===== config.mk =====
export PLATFORM = asap7
export DESIGN_NAME = rackctl_txctl_sm_v1_flat
export DESIGN_NICKNAME = d
export VERILOG_FILES = /design/src/rtl/rackctl_txctl_sm_v1_if.sv /design/src/rtl/rackctl_txctl_sm_v1.sv /design/src/flat_wrapper.sv
export SDC_FILE = /design/constraint.sdc
export NUM_CORES = 1
export LEC_CHECK = 0
export BUFFER_PORTS_ARGS = -buffer_cell BUFx2_ASAP7_75t_R
export CORE_ASPECT_RATIO = 1.1
export CORE_MARGIN = 1.5
export CORE_UTILIZATION = 25
export CORNER = TC
export CTS_CLUSTER_SIZE = 30
export DETAILED_ROUTE_END_ITERATION = 8
export GPL_TIMING_DRIVEN = 0
export SETUP_SLACK_MARGIN = 5.0
export SLEW_MARGIN = 20
export SYNTH_ARGS = -nofsm -noshare
export SYNTH_HDL_FRONTEND = slang
export SYNTH_SLANG_ARGS = --single-unit
export TNS_END_PERCENT = 1

===== constraint.sdc =====
# times in ps, capacitances in fF
create_clock -name rxclk_i -period 280 [get_ports rxclk_i]
set_input_delay 28 -clock rxclk_i [delete_from_list [all_inputs] [get_ports rxclk_i]]
set_output_delay 28 -clock rxclk_i [all_outputs]
set_load 1 [all_outputs]

===== src/rtl/rackctl_txctl_sm_v1_if.sv =====
// Transaction-side handshake bundle for the rack control transmitter.
// The master issues requests and the slave (controller) returns completions.
interface rackctl_txctl_sm_v1_if;
    logic        txn_valid_i;
    logic        txn_ready_o;
    logic [23:0] txn_addr_i;
    logic [31:0] txn_data_i;
    logic [31:0] txn_resp_o;
    logic        txn_done_o;
    logic        txn_err_o;

    modport master (
        output txn_valid_i, txn_addr_i, txn_data_i,
        input  txn_ready_o, txn_resp_o, txn_done_o, txn_err_o
    );

    modport slave (
        input  txn_valid_i, txn_addr_i, txn_data_i,
        output txn_ready_o, txn_resp_o, txn_done_o, txn_err_o
    );
endinterface


===== src/rtl/rackctl_txctl_sm_v1.sv =====
// Single-wire rack control transmitter: serialises a request onto the shared
// line, releases it, then waits for the responder start bit and optional read data.
module rackctl_txctl_sm_v1 #(
    parameter logic INV            = 1'b0,
    parameter int   GUARD_CYCLES   = 160,
    parameter int   TIMEOUT_CYCLES = 1024
) (
    input  logic                        rxclk_i,
    input  logic                        rst_i,
    rackctl_txctl_sm_v1_if.slave        txn,
    output logic                        rackctl_o,
    output logic                        rackctl_t_o,
    input  logic                        rackctl_i
);
    localparam int CNT_BIG = (GUARD_CYCLES > TIMEOUT_CYCLES) ? GUARD_CYCLES : TIMEOUT_CYCLES;
    localparam int CNT_MAX = (CNT_BIG > 64) ? CNT_BIG : 64;
    localparam int CW      = $clog2(CNT_MAX + 1);

    localparam logic [CW-1:0] GUARD_LAST   = CW'(GUARD_CYCLES - 1);
    localparam logic [CW-1:0] TIMEOUT_LAST = CW'(TIMEOUT_CYCLES - 1);
    localparam logic [CW-1:0] RD_LAST      = CW'(28);
    localparam logic [CW-1:0] WR_LAST      = CW'(60);
    localparam logic [CW-1:0] RESP_LAST    = CW'(31);

    typedef enum logic [2:0] {
        S_RESET, S_GUARD, S_IDLE, S_SEND, S_WAIT_START, S_RESPONSE, S_DONE
    } state_t;

    state_t        r_state, w_state_next;
    logic [CW-1:0] r_cnt, w_cnt_next;
    logic [60:0]   r_shift, w_shift_next;
    logic          r_is_read, w_is_read_next;
    logic [1:0]    r_ones, w_ones_next;
    logic          r_rack;
    logic [31:0]   r_rdata, w_rdata_next;
    logic [31:0]   r_resp, w_resp_next;
    logic          r_err, w_err_next;
    logic          r_line_o, w_line_o_next;
    logic          r_line_t, w_line_t_next;
    logic          w_start;
    logic          w_cnt_run;

    always_comb begin
        w_state_next   = r_state;
        w_shift_next   = r_shift;
        w_is_read_next = r_is_read;
        w_ones_next    = r_ones;
        w_rdata_next   = r_rdata;
        w_resp_next    = r_resp;
        w_err_next     = 1'b0;
        w_line_o_next  = 1'b1;
        w_line_t_next  = 1'b1;
        w_start        = 1'b0;

        case (r_state)
            S_RESET: w_state_next = S_GUARD;
            S_GUARD: begin
                if (r_cnt == GUARD_LAST) begin
                    w_state_next  = S_IDLE;
                    w_line_t_next = 1'b0;
                end
            end
            S_IDLE: begin
                w_line_t_next = 1'b0;
                if (txn.txn_valid_i) begin
                    // First preamble bit goes out immediately; the rest is pre-shifted.
                    w_state_next   = S_SEND;
                    w_shift_next   = {4'b0101, txn.txn_addr_i, txn.txn_data_i, 1'b0};
                    w_is_read_next = txn.txn_addr_i[23];
                end
            end
            S_SEND: begin
                if (r_cnt == (r_is_read ? RD_LAST : WR_LAST)) begin
                    w_state_next = S_WAIT_START;
                    w_ones_next  = 2'd0;
                end else begin
                    w_line_t_next = 1'b0;
                    w_line_o_next = r_shift[60];
                    w_shift_next  = {r_shift[59:0], 1'b0};
                end
            end
            S_WAIT_START: begin
                w_start     = !r_rack && (r_ones == 2'd2);
                w_ones_next = !r_rack ? 2'd0 : ((r_ones == 2'd2) ? 2'd2 : r_ones + 2'd1);
                // Start bit wins over a coincident timeout.
                if (w_start) begin
                    if (r_is_read) begin
                        w_state_next = S_RESPONSE;
                    end else begin
                        w_state_next = S_DONE;
                        w_resp_next  = 32'h0;
                    end
                end else if (r_cnt == TIMEOUT_LAST) begin
                    w_state_next = S_DONE;
                    w_resp_next  = 32'hFFFF_FFFF;
                    w_err_next   = 1'b1;
                end
            end
            S_RESPONSE: begin
                w_rdata_next = {r_rdata[30:0], r_rack};
                if (r_cnt == RESP_LAST) begin
                    w_state_next = S_DONE;
                    w_resp_next  = {r_rdata[30:0], r_rack};
                end
            end
            S_DONE:  w_state_next = S_GUARD;
            default: w_state_next = S_RESET;
        endcase

        // Only the timed states count, and every state entry restarts the count.
        w_cnt_run  = (r_state == S_GUARD) || (r_state == S_SEND) ||
                     (r_state == S_WAIT_START) || (r_state == S_RESPONSE);
        w_cnt_next = (w_cnt_run && (w_state_next == r_state)) ? r_cnt + CW'(1) : '0;
    end

    always_ff @(posedge rxclk_i) begin
        if (rst_i) begin
            r_state   <= S_RESET;
            r_cnt     <= '0;
            r_shift   <= '0;
            r_is_read <= 1'b0;
            r_ones    <= 2'd0;
            r_rack    <= 1'b0;
            r_rdata   <= '0;
            r_resp    <= '0;
            r_err     <= 1'b0;
            r_line_o  <= INV;
            r_line_t  <= 1'b1;
        end else begin
            r_state   <= w_state_next;
            r_cnt     <= w_cnt_next;
            r_shift   <= w_shift_next;
            r_is_read <= w_is_read_next;
            r_ones    <= w_ones_next;
            r_rack    <= rackctl_i ^ INV;
            r_rdata   <= w_rdata_next;
            r_resp    <= w_resp_next;
            r_err     <= w_err_next;
            r_line_o  <= w_line_o_next ^ INV;
            r_line_t  <= w_line_t_next;
        end
    end

    assign txn.txn_ready_o = (r_state == S_IDLE);
    assign txn.txn_done_o  = (r_state == S_DONE);
    assign txn.txn_err_o   = r_err;
    assign txn.txn_resp_o  = r_resp;
    assign rackctl_o       = r_line_o;
    assign rackctl_t_o     = r_line_t;
endmodule


===== src/flat_wrapper.sv =====
// flat-port wrapper written by rule: the top's interface ports become plain ports
module rackctl_txctl_sm_v1_flat 
#(
    parameter logic INV            = 1'b0,
    parameter int   GUARD_CYCLES   = 160,
    parameter int   TIMEOUT_CYCLES = 1024
)
  (rxclk_i, rst_i, rackctl_o, rackctl_t_o, rackctl_i, txn_txn_valid_i, txn_txn_addr_i, txn_txn_data_i, txn_txn_ready_o, txn_txn_resp_o, txn_txn_done_o, txn_txn_err_o);
  rackctl_txctl_sm_v1_if txn_i ();
  input  logic rxclk_i;
  input  logic rst_i;
  output logic rackctl_o;
  output logic rackctl_t_o;
  input  logic rackctl_i;
  input wire logic [$bits(txn_i.txn_valid_i)-1:0] txn_txn_valid_i;
  input wire logic [$bits(txn_i.txn_addr_i)-1:0] txn_txn_addr_i;
  input wire logic [$bits(txn_i.txn_data_i)-1:0] txn_txn_data_i;
  output wire logic [$bits(txn_i.txn_ready_o)-1:0] txn_txn_ready_o;
  output wire logic [$bits(txn_i.txn_resp_o)-1:0] txn_txn_resp_o;
  output wire logic [$bits(txn_i.txn_done_o)-1:0] txn_txn_done_o;
  output wire logic [$bits(txn_i.txn_err_o)-1:0] txn_txn_err_o;
  assign txn_i.txn_valid_i = txn_txn_valid_i;
  assign txn_i.txn_addr_i = txn_txn_addr_i;
  assign txn_i.txn_data_i = txn_txn_data_i;
  assign txn_txn_ready_o = txn_i.txn_ready_o;
  assign txn_txn_resp_o = txn_i.txn_resp_o;
  assign txn_txn_done_o = txn_i.txn_done_o;
  assign txn_txn_err_o = txn_i.txn_err_o;
  rackctl_txctl_sm_v1 #(.INV(INV), .GUARD_CYCLES(GUARD_CYCLES), .TIMEOUT_CYCLES(TIMEOUT_CYCLES)) u_core (.rxclk_i(rxclk_i), .rst_i(rst_i), .txn(txn_i), .rackctl_o(rackctl_o), .rackctl_t_o(rackctl_t_o), .rackctl_i(rackctl_i));
endmodule

Word-level counts from Yosys, hierarchy flattened
Cells that the tools add are included.

Word-level logic and storage cells: 77. Output and inout bits: 37. Input port bits: 60. Flip-flop bits (word level): 145.

Add/subtract/negate cells: 2. Equality and inequality tests: 18. Muxes and demuxes: 27. Bitwise logic cells: 2. Reductions and logical operators: 17.

Operators with widths (count): 2-to-1 mux 32 bit (4); 2-to-1 mux 61 bit (2); one-hot mux 61 bit (2 select lines) (1); one-hot mux 32 bit (2 select lines) (1); 2-to-1 mux 3 bit (6); one-hot mux 3 bit (6 select lines) (1); adder 11 x 1 -> 11 bit (second input constant) (1); == test 11 x 10 -> 1 bit (second input constant) (1); == test 11 bit (1); == test 11 x 5 -> 1 bit (second input constant) (1); == test 11 x 8 -> 1 bit (second input constant) (1); == test 3 bit (second input constant) (3); 2-to-1 mux 2 bit (4); == test 3 x 2 -> 1 bit (second input constant) (2); 2-to-1 mux 6 bit (1); nonzero test 2 bit (3); 2-to-1 mux 1 bit (5); != test 2 x 1 -> 1 bit (second input constant) (2); != test 2 bit (second input constant) (2); one-hot mux 2 bit (2 select lines) (1); AND reduction 2 bit (2); AND reduction 4 bit (1); OR reduction 2 bit (2); == test 3 x 1 -> 1 bit (second input constant) (1); other kinds (13) (17).

Logic depth before layout (Yosys ltp)
Gate-level depths: netlist (run 1).

Word-level depth: 8. Gate-level depth with buffers: 8. Mapped depth without buffers: 5.

Least setup slack after synthesis (run 1)
No wires, ideal clock.

Path kind: reg-to-reg. Start: register u_core.r_cnt[8]. End: register u_core.r_shift[10]. Library setup time: 20.1 ps. Cell stages (with the launch flop): 8. Arrival time: 285.7 ps. Slack: -25.9 ps. Clock period less this slack: 305.9 ps. Required time: 259.9 ps. Cells stage by stage: DFFHQNx1 > AND4x1 > AND4x1 > AO21x1 > AND2x2 > BUFx3 > BUFx3 > OA211x2.

Word-level cells in the longest chain between the ends: 3.

RTL lines: from (decl) (RTL line rackctl_txctl_sm_v1.sv:30) `logic [CW-1:0] r_cnt, w_cnt_next;`; from (signal assigned) (RTL line rackctl_txctl_sm_v1.sv:131) `r_cnt <= w_cnt_next;`; == test 11 bit (RTL line rackctl_txctl_sm_v1.sv:73) `if (r_cnt == (r_is_read ? RD_LAST : WR_LAST)) begin`; != test 2 bit (no source line); AND reduction 3 bit (no source line); to (signal assigned) (RTL line rackctl_txctl_sm_v1.sv:132) `r_shift <= w_shift_next;`; to (decl) (RTL line rackctl_txctl_sm_v1.sv:31) `logic [60:0] r_shift, w_shift_next;`.

Every way passes these cells. A chain may end at the register's enable or synchronous reset.

Worst setup path in the final report (run 1)
Start: register u_core.r_cnt[0]. End: register u_core.r_cnt[7].

Word-level cells in the longest chain between the ends: 8.

RTL lines: == test 11 x 10 -> 1 bit (RTL line rackctl_txctl_sm_v1.sv:93) `end else if (r_cnt == TIMEOUT_LAST) begin`; 2-to-1 mux 3 bit (RTL line rackctl_txctl_sm_v1.sv:93); 2-to-1 mux 3 bit (RTL line rackctl_txctl_sm_v1.sv:86) `if (w_start) begin`; one-hot mux 3 bit (6 select lines) (RTL line rackctl_txctl_sm_v1.sv:55) `case (r_state)`; == test 3 bit (RTL line rackctl_txctl_sm_v1.sv:113) `w_cnt_next = (w_cnt_run && (w_state_next == r_state)) ? r_cnt + CW'(1) : '0;`; logical AND 1 bit (RTL line rackctl_txctl_sm_v1.sv:113); NOT 1 bit (no source line); OR reduction 2 bit (no source line).

Parallel ways exist; a longest one is shown, timed or not.

==> impl_metrics.toml, run 1 <==
[setup_path]
setup.worst_path.end_class = "flip-flop"
timing_worst_setup_path_type = "reg -> reg"
critPathLaunchType = "flip-flop"
arrival_ps = 368
cp.required_ps = 354
critical-path-max-stage-delay_ps = 53
path_cells = "BUFx6f, OR4x2, BUFx3, OR2x2, OR3x1, XNOR2x2, AND4x2"
cp_slowest_cell = "DFFHQNx1"
crit_fanout = 5

[pwr]
power.total_mw = 1.37
powerDensity_nw_per_um2 = 10700
p_leak_nw = 143
vdd_drop_max_uv = 3950

[routing]
dr.pass1.iters = 3
drcViolationCount = 0
wl_m4_microns = 150
detailedRoute.firstIterationViolations = 116
wl_m3_mm = 1.08
wl_per_cell_microns = 1.96
wl_m2_microns = 946
ant_nets = 0
drt-total-wl_mm = 2.24
vias_per_cell = 6.38
vias = 7294

[global_route]
grt_use_m3 = 0.102
m4_usage = 0.0192
grtUsagem2 = 0.115
grt_max_degree = 17
grt_pass1_vias = 7031
track_usage = 0.0512
grt_overflow = 0
grt.busiest_layer = "M2"
grt_pass1_wl_mm = 3.53

[yosys]
synth.yosys.seq_area_share = 0.417
yosys_most_used_dff = "DFFHQNx1"
yosysUniqueCellTypes = 32
synth_area_leader_cell = "DFFHQNx1"
synth_area_leaders = "DFFHQNx1 42%, OA211x2 6.7%, AOI221x1 6.5%"
avgSynthCellArea_sq_um = 0.131
syn-num-nets = 829
ys_seq_elements = 144
async_flop_share = 0
synth_top_area_share = 0.417
synth_common_cells = "144 x DFFHQNx1, 96 x INVx1, 65 x OR3x1, 62 x AND2x2, 61 x AO21x1"
synth.most_common_cell = "DFFHQNx1"
synth_area_sq_um = 101
synth_warnings = 1
synthCells = 769

[timing]
whs_ps = 6.60
max_freq_mhz = 3400
worst_pin_slew_ps = 66.9
fin_crit_sh = 1.05
finalClockSkew_ps = 7.55
finalMaxSlewViolations = 0
finalHoldViolCount = 0
worst_slack_ps = -14.2
min_period_ps = 294
relSlewSlack = 0.791
setup_viol = 90
rsz0062_at_grt = "true"

[place]
io_buffers = 96
placedCellCount = 1019
routabilityCongestion = 0.544
dp_hpwl_mm = 1.56

[floorplanning]
start_util = 0.253
core_sq_um = 397
num_rows = 77
die_x_microns = 22.1
ios = 97
die_h_microns = 24.0
die_area_sq_um = 532

[layout]
fin_nets = 1036
drive_above_1_share = 0.526
final_cells = 1143
area_growth_pct = 27.2
diodes = 0
fin_util = 0.322

[clock_tree]
htreeDepth = 4
clkSlewWorstSetupHoldPaths_ps = 16
cts_tree = "done"
cts.sinks = 144
clock_latency_ps = 88
cts_buffer_depth = 2
cts-root-buf = "BUFx4"
cts_buffers = 17

[status]
violations = "negative setup slack"
status = "finished with violations"

[worst_hold_path]
hold_path_class = "in -> reg"

[flow_run]
maxCapViolations = 0
-- layout make-up --
| class | instances | area (sq um) |
|---|---|---|
| sequential | 144 | 42.0 |
| multi-input combinational | 461 | 49.8 |
| tap | 154 | 4.49 |
| timing repair buffer | 187 | 14.5 |
| fill | 1782 | 269 |
| buffer | 66 | 6.62 |
| clock inverter | 7 | 0.656 |
| clock buffer | 25 | 5.54 |
| inverter | 99 | 4.45 |
-- report_power, final --
part | switching, mW | total, mW | internal [mW] | leakage (nW)
combinational | 0.0275 | 0.0632 | 0.0356 | 102
clock | 0.263 | 0.693 | 0.430 | 9.20
sequential | 0.000488 | 0.611 | 0.611 | 31.5
total | 0.291 | 1.37 | 1.08 | 143
-- critical path: cells and delay by family (launching register included) --
family                    cells  cell delay, ps
and+or+nand+nor               4             149
buffers and inverters         2              48
DFF                           1              53
xor gates and xnor gates      1              30
-- placed cells by master, fill, tap and decap left out, types with 7 or more instances in the layout --
master    synthesis  routed
INVx1            96      95
NOR2x1           38      38
INVx3             0       7
BUFx2            49     192
DFFHQNx1        144     143
AND4x2           10      11
BUFx10            0      17
BUFx3            12      35
AOI221x1         32      32
AND2x2           62      61
OR3x1            65      64
OA211x2          58      58
AO21x1           61      60
BUFx6f            5      25
OA21x2           38      38
OR2x2            39      39
AOI21x1           8       8
-- metrics by stage --
step                instance area (sq um)  TNS, ps  worst slack [ps]
floorplan                             101     -431             -6.41
global placement                      112    -3409             -43.8
detailed placement                    112    -3357             -40.3
CTS                                   127     -968             -13.5
global route                          128    -1541             -21.0
finish                                128     -690             -14.2
-- repair_timing --
item	CTS	global route
endpoints found under the setup margin	113	103
pin swaps	8	4
hold buffers	63	0
gates cloned	4	0
setup buffers	22	3
gates resized for setup	40	24
endpoints found under the hold margin	63	0
-- cell families after synthesis --
| group | share of synthesized area |
|---|---|
| buf+inv | 0.0966 |
| compound gates | 0.245 |
| flops | 0.417 |
| xor+xnor | 0.0143 |
| simple gates | 0.227 |
-- layer usage --
layer  vias to the layer above  share of wire
M3                         298           0.48
M4                          57          0.067
M6                           0              0
M7                           -              0
M5                           2          0.025
M2                        3910           0.42
M1                        3027              -
-- final timing paths --
kind	from	to	slack [ps]	cells past startpoint
max	u_core.r_cnt[0]	u_core.r_cnt[7]	-14	7
min	txn_txn_data_i[1]	u_core.r_shift[2]	7	5
max reg2reg	u_core.r_cnt[0]	u_core.r_cnt[7]	-14	7
min reg2reg	u_core.r_shift[60]	u_core.rackctl_o	50	1
-- flip-flops by register name, indices dropped and copies added (netlist names) --
register and count:
u_core.r_cnt 11, u_core.r_is_read 1, u_core.r_shift 60, u_core.rackctl_t_o 1
u_core.r_rack 1, u_core.rackctl_o 1, u_core.r_ones 2, u_core.r_rdata 31
u_core.txn.txn_resp_o 32, u_core.txn.txn_err_o 1, u_core.r_state 3
(Power assumes the default switching activity.)
==> run 2: changes to the inputs <==
--- a/config.mk
+++ b/config.mk
@@ -6,6 +6,8 @@
 export NUM_CORES = 1
 export LEC_CHECK = 0
 export BUFFER_PORTS_ARGS = -buffer_cell BUFx2_ASAP7_75t_R
+export CELL_PAD_IN_SITES_DETAIL_PLACEMENT = 0
+export CELL_PAD_IN_SITES_GLOBAL_PLACEMENT = 2
 export CORE_ASPECT_RATIO = 1.1
 export CORE_MARGIN = 1.5
 export CORE_UTILIZATION = 25
@@ -13,6 +15,7 @@
 export CTS_CLUSTER_SIZE = 30
 export DETAILED_ROUTE_END_ITERATION = 8
 export GPL_TIMING_DRIVEN = 0
+export PLACE_DENSITY_LB_ADDON = 0.1
 export SETUP_SLACK_MARGIN = 5.0
 export SLEW_MARGIN = 20
 export SYNTH_ARGS = -nofsm -noshare
==> run 2 against run 1 <==
  * The flow still finishes with violations (negative setup slack)
  * Critical endpoint is now u_core.r_shift[12]
  * Sequential power about the same
  * Clock skew decreased by 2.3 ps
  * Via count increased by 0.84%
==> impl_metrics.toml, run 2 (synthesis gave the netlist of run 1 again) <==
[floorplanning]
start_util = 0.253
core_sq_um = 397
ios = 97
die_area_sq_um = 532
die_h_microns = 24.0
num_rows = 77
die_x_microns = 22.1

[timing]
fin_crit_sh = 1.06
relSlewSlack = 0.784
fin_tns_setup_ps = -1332
worst_slack_ps = -18.2
whs_ps = 9.05
rsz0062_at_grt = "true"
max_freq_mhz = 3350
finalClockSkew_ps = 5.27
worst_pin_slew_ps = 69.1
min_period_ps = 298
setup_viol = 100
finalHoldViolCount = 0
finalMaxSlewViolations = 0

[clock_tree]
clkSlewWorstSetupHoldPaths_ps = 15
cts_tree = "done"
cts-root-buf = "BUFx4"
cts.sinks = 144
cts_buffer_depth = 2
clock_latency_ps = 85
cts_buffers = 17
htreeDepth = 4

[layout]
mostFrequentLayoutCell = "BUFx2"
largest_register_ffs = 60
fin_area_sq_um = 127
fin_nets = 1026
final_cells = 1133
diodes = 0
top_register = "u_core.r_shift"
layout_common_cells = "198 x BUFx2, 143 x DFFHQNx1, 95 x INVx1"
drive_above_1_share = 0.519
area_growth_pct = 26.0

[place]
dp_hpwl_mm = 1.77
placedCellCount = 1019
routabilityCongestion = 0.531
io_buffers = 96
place_area_sq_um = 112

[routing]
detailedRoute.firstIterationViolations = 128
drt-total-wl_mm = 2.45
vias = 7355
drcViolationCount = 0
ant_nets = 0
wl_per_cell_microns = 2.16
vias_per_cell = 6.49
dr.pass1.iters = 4

[setup_path]
path_cells = "AND4x1, AND4x2, AOI21x1, BUFx6f, BUFx6f, OR3x1, OA211x2"
cp_top_family = "simple AND/OR/NAND/NOR gates"
critPathLaunchType = "flip-flop"
arrival_ps = 376
timing_worst_setup_path_type = "reg -> reg"
crit_buf_inv = 2
crit_fanout = 10
cp_slowest_cell = "DFFHQNx1"
cp_common_cell = "BUFx6f"
cp.required_ps = 358
setup.worst_path.end_class = "flip-flop"
critical-path-max-stage-delay_ps = 72

[flow_run]
maxCapViolations = 0

[global_route]
grt_pass1_vias = 7428
track_usage = 0.0564
grt_overflow = 0
grt_max_degree = 17
grt_pass1_wl_mm = 3.84

[pwr]
power.total_mw = 1.30
powerDensity_nw_per_um2 = 10300
vdd_drop_max_uv = 3080
p_leak_nw = 140

[status]
status = "finished with violations"
violations = "negative setup slack"

[worst_hold_path]
hold_path_class = "in -> reg"
## run 2: worst paths after layout
path | start | endpoint | slack (ps) | depth (start not counted)
max | u_core.r_cnt[8] | u_core.r_shift[12] | -18 | 7
min | txn_txn_data_i[1] | u_core.r_shift[2] | 9 | 5
max reg2reg | u_core.r_cnt[8] | u_core.r_shift[12] | -18 | 7
min reg2reg | u_core.r_shift[60] | u_core.rackctl_o | 53 | 1
## run 2: worst register-to-register path, stage delays in order, from the launching register on
cell,delay [ps]
DFFHQNx1,72
AND4x1,42
AND4x2,43
AOI21x1,17
BUFx6f,25
BUFx6f,26
OR3x1,32
OA211x2,35
## run 2: layout make-up
type                            instances  area, sq um
Tap cell                              154         4.49
Timing Repair Buffer                  177         13.5
Buffer                                 66         7.01
Inverter                               99         4.46
Multi-Input combinational cell        461         49.8
Fill cell                            1910          271
Sequential cell                       144         42.0
Clock buffer                           32         5.53
## run 2: per-layer routing
layer,wire length [microns],global-route usage
M2,1020,0.123
M3,1210,0.115
M4,149,0.0192
M5,68,0.0166
M6,0,0
M7,0,0
## run 2: per-stage QoR
step                setup slack [ps]   util
floorplan                      -6.41      -
global placement               -44.8  0.283
detailed placement             -41.7  0.283
CTS                            -18.7  0.318
global route                   -29.8  0.319
finish                         -18.2  0.319
## run 2: timing repair
action / in CTS / in global routing
resized for setup: 50 / 13
cloned: 5 / 0
setup buffers: 11 / 3
setup endpoints to repair: 133 / 105
hold buffers: 63 / 0
pin swaps: 9 / 3
endpoints found under the hold margin: 63 / 0
## run 2: report_power, final
part	switching [mW]	leakage, nW	internal [mW]
registers	0.000514	31.5	0.612
clock network	0.236	7.90	0.389
logic	0.0276	101	0.0358
total	0.264	140	1.04
